`src/rtl/score_arbiter_pkg.sv`:
```
// Shared types for the two-player score path: BCD digit, packed two-digit
// score, player index and the controller state encoding.
package score_pkg;

  localparam int NUM_PLAYERS = 2;
  localparam int PID_W       = 1;

  typedef logic [3:0]       bcd_t;
  typedef logic [PID_W-1:0] pid_t;

  typedef struct packed {
    bcd_t tens;
    bcd_t ones;
  } score_t;

  typedef enum logic [1:0] {
    IDLE = 2'd0,
    RUN  = 2'd1,
    INC  = 2'd2,
    DONE = 2'd3
  } state_t;

endpackage

```
`src/rtl/bcd2_inc.sv`:
```
// Two-digit BCD +1, saturating at 99. Purely combinational; the top shares a
// single instance between both players through a mux on the granted player.
module bcd2_inc
  import score_pkg::*;
(
  input  score_t d,
  output score_t q
);

  // Ones carry into tens; 99 stays put.
  always_comb begin
    q = d;
    if (d.tens == 4'd9 && d.ones == 4'd9) begin
      q = d;
    end else if (d.ones == 4'd9) begin
      q.ones = 4'd0;
      q.tens = d.tens + 4'd1;
    end else begin
      q.ones = d.ones + 4'd1;
    end
  end

endmodule

```
`src/rtl/score_arbiter.sv`:
```
// Two-player score controller: edge-detects both buttons, queues presses as
// pending bits, round-robin arbitrates one shared BCD incrementer, and stops
// scoring once a player reaches the win score.
module score_arbiter
  import score_pkg::*;
#(
  parameter logic [3:0] WIN_TENS = 4'd2,
  parameter logic [3:0] WIN_ONES = 4'd0
) (
  input  logic                   clk,
  input  logic                   resetn,
  input  logic                   start,
  input  logic                   clear,
  input  logic [NUM_PLAYERS-1:0] press,
  output logic [3:0]             p0_ones,
  output logic [3:0]             p0_tens,
  output logic [3:0]             p1_ones,
  output logic [3:0]             p1_tens,
  output logic [NUM_PLAYERS-1:0] grant,
  output logic [NUM_PLAYERS-1:0] winner,
  output logic                   game_over
);

  localparam score_t WIN_SCORE = '{tens: WIN_TENS, ones: WIN_ONES};
  localparam logic [NUM_PLAYERS-1:0] ONE = {{(NUM_PLAYERS-1){1'b0}}, 1'b1};

  state_t                      state_q, state_d;
  logic [NUM_PLAYERS-1:0]      press_q, rise;
  logic [NUM_PLAYERS-1:0]      pend_q, pend_d;
  pid_t                        gnt_q, gnt_d, rr_q;
  score_t [NUM_PLAYERS-1:0]    score_q;
  logic [NUM_PLAYERS-1:0]      winner_q;
  score_t                      inc_in, inc_out;
  logic                        hit_win, do_grant;

  assign rise     = press & ~press_q;
  assign do_grant = (state_q == RUN) && (|pend_q);

  // Shared incrementer, fed by whichever player holds the grant.
  assign inc_in  = score_q[gnt_q];
  assign hit_win = (inc_out == WIN_SCORE);

  bcd2_inc u_inc (
    .d (inc_in),
    .q (inc_out)
  );

  // Arbitration: a lone requester wins; on a tie the player other than rr wins.
  always_comb begin
    if (&pend_q) gnt_d = ~rr_q;
    else         gnt_d = pid_t'(pend_q[1]);
  end

  // Pending queue: grant clears, a rise sets (set wins), a win discards all.
  always_comb begin
    pend_d = pend_q;
    if (clear) begin
      pend_d = '0;
    end else if (state_q == INC && hit_win) begin
      pend_d = '0;
    end else begin
      if (do_grant) pend_d[gnt_d] = 1'b0;
      if (state_q == RUN || state_q == INC) pend_d = pend_d | rise;
    end
  end

  // Controller next state; clear overrides everything, including start.
  always_comb begin
    state_d = state_q;
    if (clear) begin
      state_d = IDLE;
    end else begin
      case (state_q)
        IDLE:    if (start) state_d = RUN;
        RUN:     if (|pend_q) state_d = INC;
        INC:     state_d = hit_win ? DONE : RUN;
        DONE:    state_d = DONE;
        default: state_d = IDLE;
      endcase
    end
  end

  // Edge-detect history runs every cycle regardless of state.
  always_ff @(posedge clk or negedge resetn) begin
    if (!resetn) press_q <= '0;
    else         press_q <= press;
  end

  // FSM, pending and arbitration registers. rr resets to player 1 so player 0
  // takes the first tie.
  always_ff @(posedge clk or negedge resetn) begin
    if (!resetn) begin
      state_q <= IDLE;
      pend_q  <= '0;
      gnt_q   <= '0;
      rr_q    <= pid_t'(1);
    end else begin
      state_q <= state_d;
      pend_q  <= pend_d;
      if (do_grant && !clear) begin
        gnt_q <= gnt_d;
        rr_q  <= gnt_d;
      end
    end
  end

  // Scores and winner: the granted player's score commits at the INC exit edge.
  always_ff @(posedge clk or negedge resetn) begin
    if (!resetn) begin
      score_q  <= '0;
      winner_q <= '0;
    end else if (clear) begin
      score_q  <= '0;
      winner_q <= '0;
    end else if (state_q == INC) begin
      score_q[gnt_q] <= inc_out;
      if (hit_win) winner_q <= ONE << gnt_q;
    end
  end

  assign grant     = (state_q == INC) ? (ONE << gnt_q) : '0;
  assign winner    = winner_q;
  assign game_over = (state_q == DONE);

  assign p0_ones = score_q[0].ones;
  assign p0_tens = score_q[0].tens;
  assign p1_ones = score_q[1].ones;
  assign p1_tens = score_q[1].tens;

endmodule

```
`config.mk`:
```
export PLATFORM = ihp-sg13g2
export DESIGN_NAME = score_arbiter
export DESIGN_NICKNAME = d
export VERILOG_FILES = /design/src/rtl/score_arbiter_pkg.sv /design/src/rtl/bcd2_inc.sv /design/src/rtl/score_arbiter.sv
export SDC_FILE = /design/constraint.sdc
export NUM_CORES = 1
export LEC_CHECK = 0
export BUFFER_PORTS_ARGS = -buffer_cell sg13g2_buf_2
export CAP_MARGIN = 5
export CORE_MARGIN = 35
export CORE_UTILIZATION = 51
export CTS_CLUSTER_DIAMETER = 100
export DETAILED_ROUTE_END_ITERATION = 7
export MAX_ROUTING_LAYER = Metal4
export PLACE_DENSITY = 0.73
export SLEW_MARGIN = 15
export SYNTH_ARGS = -nofsm -noshare
export SYNTH_HDL_FRONTEND = slang
export SYNTH_HIERARCHICAL = 1
export SYNTH_SLANG_ARGS = --single-unit
export TNS_END_PERCENT = 30
```
`constraint.sdc`:
```
create_clock -name clk -period 1.55 [get_ports clk]
set_input_delay 0.2325 -clock clk [delete_from_list [all_inputs] [get_ports clk]]
set_output_delay 0.2325 -clock clk [all_outputs]
set_load 0.01 [all_outputs]
```
==> results.cfg, run 1 <==
[status]
outcome = complete, but fails checks
violations = negative setup slack

[sta]
finalSetupViolCount = 2
slew_headroom = 0.858
min_period_ns = 1.56
worstMarginPinSlew_ns = 0.356
report.final.slew_viol_count = 0
fanout_violations = 0
fin_crit_sh = 1.00
hold_viol = 0
setup_tns_ns = -0.0119
rsz0062_at_grt = yes
fin_ws_ns = -0.00698
max_freq_mhz = 642
finalClockSkew_ns = 0.00344

[layout]
layout-drive-gt1-share = 0.223
layout.nets = 235
area_delta_synth_final_pct = 19.6
fin_cells = 229
diodes = 0

[die]
die_w_um = 144
die_y_um = 144
design.core.area_sq_um = 5000
initial_core_util = 0.554
io_pins = 27
tap_cells = 0
dieArea_sq_um = 20700
fp-row-count = 18

[clock_network]
cts_tree = built
cts_buffers = 5
cts_root_buffer = buf_4
numClockSinks = 26
cts_hold_buf = 0
clock_latency_ns = 0.19
htree_levels = 2
clock_path_buffers = 2
clkTransAtPathRegs_ns = 0.05

[routing]
firstDrtPassIters = 4
via_per_inst = 6.31
remaining_drc_errors = 0
totalWireLength_mm = 6.07
wl_per_cell_um = 26.5
drtAntennaViolNets = 0
drtIter0Drc = 87
vias = 1445

[place]
io_buffers = 26
dp_slack_ns = -0.0130
routabilityCongestion = 0.621
dp.cells = 210
dpl.hpwl_mm = 4.70

[worst_setup_path]
r2r_cells = 9
cp_top_family = simple AND/OR/NAND/NOR gates
crit_buf_inv = 2
cp_num_cells = 9
cp-end-kind = flop
required_ns = 1.63
cpMaxStageDelayCell = dfrbpq_2
arrival_ns = 1.63
worstSetupPathType = reg2reg
worstPathMaxFanout = 8
max_stage_delay_ns = 0.21
r2r_setup_slack_ns = -0.007
worstPathCellList = buf_8 > mux2_2 > nand2b_2 > buf_1 > nor4_2 > xor2_1 > nor2_2 > and4_1 > mux2_1
worstSetupStartpointType = flop

[min_path]
hold_depth = 1
holdCritPathClass = in2reg

[pwr]
p_int_w = 0.00120
vdd_drop_max_v = 0.00274
power_frac_seq = 0.648
p_sw_w = 0.000295
power_frac_clock = 0.176
p_leak_nw = 121
p_comb_frac = 0.177
swShare = 0.198
p_per_area_nw_per_um2 = 450

[synth]
synth.most_common_cell = dfrbpq_1
synth_top_cell_by_area = dfrbpq_1
synth_nets = 172
yosysSeqAreaShare = 0.460
syn_inst = 166
avgSynthCellArea_sq_um = 16.7
syn_area_sq_um = 2770
dominantRegCellSynth = dfrbpq_1
synth_common_cells = dfrbpq_1 (26), a21oi_1 (20), nand3_1 (16)
synth_cell_types = 27
ys_warn_count = 4
synth_area_leaders = dfrbpq_1 (46%), mux2_1 (8.5%), a21oi_1 (6.5%)
yosysTopAreaCellShare = 0.460
synth.ff_latch_count = 26

[grt]
grt_pass1_vias = 1424
grt_max_degree = 9
grt-ovfl-total = 0
grt_use_total = 0.0535
antenna_found_initial = 0
grt_first_pass_wirelength_mm = 8.99

[run]
maxCapViolCount = 0
[metal layers]
layer | part of all wire | wire (um) | GRT usage
Metal2 | 0.51 | 3110 | 0.0910
Metal3 | 0.46 | 2780 | 0.0657
Metal4 | 0.029 | 178 | 0.000663
Metal5 | 0 | 0 | -
[final timing paths]
kind / start / end
max in group asynchronous: resetn / state_q[1]$_DFFE_PN0P_
hold / removal: press[1] / press_q[1]$_DFF_PN0_
setup reg to reg: gnt_q$_DFFE_PN0P_ / winner[1]$_DFFE_PN0P_
setup / recovery: gnt_q$_DFFE_PN0P_ / winner[1]$_DFFE_PN0P_
hold reg to reg: p1_tens[2]$_DFFE_PN0P_ / p1_tens[2]$_DFFE_PN0P_
min in group asynchronous: resetn / p0_tens[3]$_DFFE_PN0P_
[power groups by stage]
stage | sequential (W) | clock [W] | combinational [W]
4_1_cts | 0.000967 | 0.000269 | 0.000255
5_1_grt | 0.000967 | 0.000290 | 0.000280
6_report | 0.000967 | 0.000262 | 0.000264
3_5_place_dp | 0.000976 | 0 | 0.000244
2_1_floorplan | 0.000969 | 0 | 0.000193
3_3_place_gp | 0.000974 | 0 | 0.000239
[sequential cells by signal, summed over array words and instances, names as in the netlist]
signal / flops
p0_ones: 4
p0_tens: 4
p1_ones: 4
p1_tens: 4
pend_q: 2
press_q: 2
state_q: 2
winner: 2
gnt_q: 1
rr_q: 1
[layout make-up]
class | instances | area, sq um
fill | 263 | 1680
multi-input combinational | 122 | 1350
sequential | 26 | 1280
timing repair buffer | 66 | 562
clock buffer | 5 | 72.6
inverter | 8 | 43.5
clock inverter | 2 | 10.9
[placed cells by master (no fill, tap or decap), types with 3 or more instances in the layout]
cell / netlist / layout
buf_4: 2 / 5
inv_1: 8 / 10
nand3_1: 16 / 16
xnor2_1: 3 / 3
and2_1: 5 / 5
buf_2: 3 / 28
mux2_1: 13 / 10
nor2b_1: 6 / 4
dfrbpq_1: 26 / 25
nand2_1: 11 / 10
o21ai_1: 13 / 13
nand3b_1: 4 / 4
a221oi_1: 4 / 4
a21oi_1: 20 / 20
buf_1: 2 / 36
nor2b_2: 3 / 5
nor2_1: 8 / 7
mux2_2: 0 / 3
[worst reg2reg max path, stage delays in order (launching register included)]
cell and delay, ns:
dfrbpq_2 0.21, buf_8 0.09, mux2_2 0.19, nand2b_2 0.13
buf_1 0.08, nor4_2 0.11, xor2_1 0.14, nor2_2 0.11
and4_1 0.20, mux2_1 0.17
[through the flow]
step                hold slack (ns)  area (sq um)   util  total power (W)
floorplan                     0.265          2800      -          0.00116
global placement              0.300          3110  0.622          0.00121
detailed placement            0.313          3110  0.622          0.00122
CTS                           0.127          3240  0.648          0.00149
global route                  0.121          3310  0.663          0.00154
finish                        0.133          3310  0.663          0.00149
[cells by family after synthesis]
| group | Yosys count | synth area share |
|---|---|---|
| AO/OA/AOI/OAI | 39 | 0.138 |
| XOR/XNOR | 5 | 0.0262 |
| buffers and inverters | 18 | 0.0668 |
| flip-flops | 26 | 0.460 |
| multiplexers | 13 | 0.0851 |
| AND/OR/NAND/NOR | 65 | 0.225 |
[what timing repair did]
action,CTS,global route
endpoints found under the setup margin,2,5
pin swaps,7,10
gates resized for setup,2,8
setup buffers,5,8
endpoints found under the hold margin,0,0
No activity file was read; power rests on OpenSTA's default activity.
==> run 2, diff against run 1 <==
--- a/config.mk
+++ b/config.mk
@@ -6,7 +6,6 @@
 export NUM_CORES = 1
 export LEC_CHECK = 0
 export BUFFER_PORTS_ARGS = -buffer_cell sg13g2_buf_2
-export CAP_MARGIN = 5
 export CORE_MARGIN = 35
 export CORE_UTILIZATION = 51
 export CTS_CLUSTER_DIAMETER = 100
==> constraint.sdc (replaced) <==
create_clock -name clk -period 1.55 [get_ports clk]
set_input_delay 0.0775 -clock clk [delete_from_list [all_inputs] [get_ports clk]]
set_output_delay 0.0775 -clock clk [all_outputs]
set_load 0.01 [all_outputs]
==> run 2 against run 1 <==
Total power grew 0.79%. The flow still finishes with violations (negative setup slack). Largest power group unchanged. Utilization up 0.65 points. Cell count rose by 0.87%.
==> results.cfg, run 2 (synthesis results as in run 1) <==
[routing]
dr_wl_metal4_um = 287
topRoutingLayerUsed = Metal4
firstDrtPassIters = 4
drtAntennaViolNets = 0
totalWireLength_mm = 6.17
drtIter0Drc = 99
remaining_drc_errors = 0
wl_metal2_mm = 3.11
wl_per_cell_um = 26.7
metal3_length_mm = 2.77
vias = 1494
via_per_inst = 6.47

[status]
violations = negative setup slack
outcome = complete, but fails checks

[worst_setup_path]
r2r_cells = 9
crit_top_cell = mux2_1
r2r_setup_slack_ns = -0.09
worstPathCellList = buf_8 > mux2_1 > buf_1 > nand4_1 > o21ai_1 > a221oi_1 > nor4_2 > and4_1 > mux2_1
worstPathMaxFanout = 6
arrival_ns = 1.72
worstSetupPathType = reg2reg
cpMaxStageDelayCell = and4_1
worstSetupStartpointType = flop
r2r_end = winner[0]$_DFFE_PN0P_
max_stage_delay_ns = 0.22
cp-end-kind = flop
required_ns = 1.63
reg2reg_from = gnt_q$_DFFE_PN0P_

[min_path]
holdCritPathClass = in2reg
hold_depth = 2
whs_endpoint = pend_q[0]$_DFF_PN0_
min_from = clear

[pwr]
vdd_drop_max_v = 0.00521
totalPowerFinal_w = 0.00150
p_leak_nw = 121
p_per_area_nw_per_um2 = 449

[layout]
fin_cells = 231
layout-drive-gt1-share = 0.221
final-seq-area_sq_um = 1280
layout_commonest_cell = buf_1
area_delta_synth_final_pct = 20.8
fill_cells = 251
multi_input_area_sq_um = 1340
mostFrequentLayoutCells = buf_1 (34), buf_2 (29), dfrbpq_1 (25)
layout.nets = 237
post-route-util = 0.670
diodes = 0

[clock_network]
clock_path_buffers = 2
htree_levels = 2
cts_buffers = 5
clock_latency_ns = 0.20
clkTransAtPathRegs_ns = 0.04
numClockSinks = 26
cts_root_buffer = buf_4
cts_tree = built

[sta]
max_freq_mhz = 609
finalSetupViolCount = 6
min_period_ns = 1.64
fin_crit_sh = 1.06
worstMarginPinSlew_ns = 0.272
slew_headroom = 0.892
finalClockSkew_ns = 0.00623
report.final.slew_viol_count = 0
whs_ns = 0.0390
fin_ws_ns = -0.0913
rsz0062_at_grt = yes
hold_viol = 0
fanout_violations = 0

[die]
initial_core_util = 0.554
dieArea_sq_um = 20700
die_y_um = 144
die_w_um = 144
design.core.area_sq_um = 5000
fp-row-count = 18
io_pins = 27
tap_cells = 0

[place]
routabilityCongestion = 0.618
dpl.hpwl_mm = 4.86
io_buffers = 26
dp.cells = 211

[run]
maxCapViolCount = 0

[grt]
grt_pass1_vias = 1481
antenna_found_initial = 0
grt_use_total = 0.0560
grt-ovfl-total = 0
grt_max_degree = 9
grt_first_pass_wirelength_mm = 9.45
run 2: area by class of cell:
class,count,share of cell area
flip-flops and latches,26,0.381
inverters,8,0.0130
clock inverters,2,0.00325
repair buffers,68,0.180
multi-input cells,122,0.401
clock buffers,5,0.0217
run 2: metrics by stage:
stage / cell area (sq um) / setup TNS, ns / worst slack, ns
after CTS: 3300 / -0.0365 / -0.0195
after global routing: 3350 / -0.699 / -0.153
final: 3350 / -0.295 / -0.0913
after floorplan: 2800 / 0 / 0.0263
after global placement: 3120 / 0 / 0.0360
after detailed placement: 3120 / -0.139 / -0.0545
run 2: metal layers:
layer,global-route usage,vias up
Metal5,-,-
Metal4,0,0
Metal3,0.0675,54
Metal2,0.0974,707
Metal1,-,733
run 2: repair_timing:
action	CTS	global route
pin swaps	6	12
hold buffers	2	0
setup endpoints to repair	5	9
gates resized for setup	5	4
setup buffers	7	4
endpoints found under the hold margin	2	0
run 2: how the worst max path moves through the flow:
stage                      startpoint               endpoint
finish              gnt_q$_DFFE_PN0P_  winner[0]$_DFFE_PN0P_
global route        gnt_q$_DFFE_PN0P_  winner[0]$_DFFE_PN0P_
CTS                 gnt_q$_DFFE_PN0P_  winner[0]$_DFFE_PN0P_
detailed placement  gnt_q$_DFFE_PN0P_    pend_q[1]$_DFF_PN0_
global placement    gnt_q$_DFFE_PN0P_  winner[0]$_DFFE_PN0P_
floorplan           gnt_q$_DFFE_PN0P_  winner[1]$_DFFE_PN0P_
run 2: power by group:
group	internal (W)	switching [W]	total, W
Clock	0.000123	0.000137	0.000260
Combinational	0.000140	0.000137	0.000276
Sequential	0.000946	0.0000213	0.000968
run 2: critical path, delay by kind of cell, from the launching register on:
family / cells / cell delay [ns]
buf+inv: 2 / 0.20
simple gates: 3 / 0.57
flops: 1 / 0.20
mux: 2 / 0.34
compound gates: 2 / 0.22
==> run 3, diff against run 2 <==
--- a/config.mk
+++ b/config.mk
@@ -12,6 +12,7 @@
 export DETAILED_ROUTE_END_ITERATION = 7
 export MAX_ROUTING_LAYER = Metal4
 export PLACE_DENSITY = 0.73
+export RECOVER_POWER = 50
 export SLEW_MARGIN = 15
 export SYNTH_ARGS = -nofsm -noshare
 export SYNTH_HDL_FRONTEND = slang
==> run 3 against run 2 <==
The run still ends with negative setup slack unresolved. Combinational power barely moved. Die area did not move. Sequential power barely moved. Register-to-register slack barely moved. Total power fell by 0.15%. Critical endpoint unchanged. Largest cell class unchanged. Highest routed layer unchanged.
==> results.cfg, run 3 (synthesis results as in run 1) <==
[clock_network]
cts_tree = built
clock_path_buffers = 2
cts_buffers = 5
clock_latency_ns = 0.20
htree_levels = 2
clkTransAtPathRegs_ns = 0.04
numClockSinks = 26
cts_root_buffer = buf_4

[worst_setup_path]
r2r_setup_slack_ns = -0.10
cp-endpoint = winner[0]$_DFFE_PN0P_
crit_start = gnt_q$_DFFE_PN0P_
cpMaxStageDelayCell = and4_1
reg2reg_from = gnt_q$_DFFE_PN0P_
r2r_end = winner[0]$_DFFE_PN0P_
worstSetupPathType = reg2reg
r2r_cells = 9
required_ns = 1.63
worstPathMaxFanout = 8
worstPathCellList = buf_8 > mux2_2 > buf_1 > and2_1 > o21ai_1 > a221oi_1 > nor4_2 > and4_1 > mux2_1
max_stage_delay_ns = 0.22
worstSetupStartpointType = flop
cp-end-kind = flop
arrival_ns = 1.73

[routing]
vias = 1486
firstDrtPassIters = 4
drtAntennaViolNets = 0
totalWireLength_mm = 6.15
via_per_inst = 6.43
wl_per_cell_um = 26.6
drtIter0Drc = 88
remaining_drc_errors = 0

[layout]
fin_cells = 231
diodes = 0
finish.instance_area_sq_um = 3330
layout-drive-gt1-share = 0.169
mostFrequentLayoutCells = buf_1 (46), dfrbpq_1 (25), a21oi_1 (20)
fill_cells = 259
area_delta_synth_final_pct = 20.0
layout.nets = 237
layout_commonest_cell = buf_1

[place]
dp.cells = 211
routabilityCongestion = 0.618
post_dp_cell_area_sq_um = 3120
dp_slack_ns = -0.0545
io_buffers = 26
dpl.hpwl_mm = 4.86

[grt]
grt_first_pass_wirelength_mm = 9.45
grt_max_degree = 9
antenna_found_initial = 0
grt_pass1_vias = 1481
grt-ovfl-total = 0
grt_use_total = 0.0560

[pwr]
p_int_w = 0.00121
power_frac_seq = 0.644
vdd_drop_max_v = 0.00524
power_frac_clock = 0.173
p_sw_w = 0.000294
totalPowerFinal_w = 0.00150
p_leak_nw = 120
swShare = 0.196
p_per_area_nw_per_um2 = 452
p_comb_frac = 0.183

[die]
tap_cells = 0
design.core.area_sq_um = 5000
die_y_um = 144
die_w_um = 144
fp-row-count = 18
initial_core_util = 0.554
dieArea_sq_um = 20700
io_pins = 27

[sta]
finalSetupViolCount = 5
hold_viol = 0
report.final.slew_viol_count = 0
worstMarginPinSlew_ns = 0.279
min_period_ns = 1.65
rsz0062_at_grt = yes
fin_crit_sh = 1.07
finalClockSkew_ns = 0.00571
whs_ns = 0.0380
slew_headroom = 0.889
fanout_violations = 0
fin_ws_ns = -0.102
max_freq_mhz = 605

[run]
maxCapViolCount = 0

[status]
outcome = complete, but fails checks
violations = negative setup slack

[min_path]
holdCritPathClass = in2reg
[run 3: worst max-delay path: cells and delay by family, from the launching register on]
kind | cells | cell delay (ns)
AOI/OAI and AO/OA | 2 | 0.28
DFF | 1 | 0.21
muxes | 2 | 0.36
buffers and inverters | 2 | 0.18
and+or+nand+nor | 3 | 0.51
[run 3: per-stage QoR]
stage,setup TNS (ns),utilization
after global placement,0,0.625
after detailed placement,-0.139,0.625
final,-0.294,0.666
after global routing,-0.699,0.666
after CTS,-0.0365,0.661
after floorplan,0,-
[run 3: worst min path at each step]
stage,from,to,slack (ns),depth (start not counted)
3_5_place_dp,press[0],press_q[0]$_DFF_PN0_,0.18,1
6_report,clear,pend_q[0]$_DFF_PN0_,0.04,2
4_1_cts,clear,pend_q[0]$_DFF_PN0_,0.03,2
5_1_grt,clear,pend_q[0]$_DFF_PN0_,0.03,2
2_1_floorplan,press[0],press_q[0]$_DFF_PN0_,0.11,0
3_3_place_gp,press[1],press_q[1]$_DFF_PN0_,0.18,1
[run 3: per-layer routing]
| layer | wire (um) | global-route usage |
|---|---|---|
| Metal3 | 2770 | 0.0675 |
| Metal4 | 242 | 0 |
| Metal2 | 3140 | 0.0974 |
| Metal5 | 0 | - |
[run 3: what timing repair did]
| item | in CTS | in global routing |
|---|---|---|
| pin swaps | 6 | 12 |
| setup buffers | 7 | 4 |
| hold buffers | 2 | 0 |
| endpoints found under the setup margin | 5 | 9 |
| hold endpoints to repair | 2 | 0 |
| gates resized for setup | 5 | 4 |
[run 3: final cells by class]
class | count | area, sq um | area share
Clock buffer | 5 | 72.6 | 0.0218
Clock inverter | 2 | 10.9 | 0.00327
Inverter | 8 | 43.5 | 0.0131
Multi-Input combinational cell | 122 | 1340 | 0.403
Sequential cell | 26 | 1280 | 0.384
Timing Repair Buffer | 68 | 582 | 0.175
[run 3: power groups by stage]
stage	sequential (W)	clock [W]	combinational, W
after floorplan	0.000969	0	0.000193
after global placement	0.000977	0	0.000251
after detailed placement	0.000979	0	0.000258
after CTS	0.000968	0.000267	0.000267
after global routing	0.000970	0.000291	0.000292
final	0.000968	0.000260	0.000274
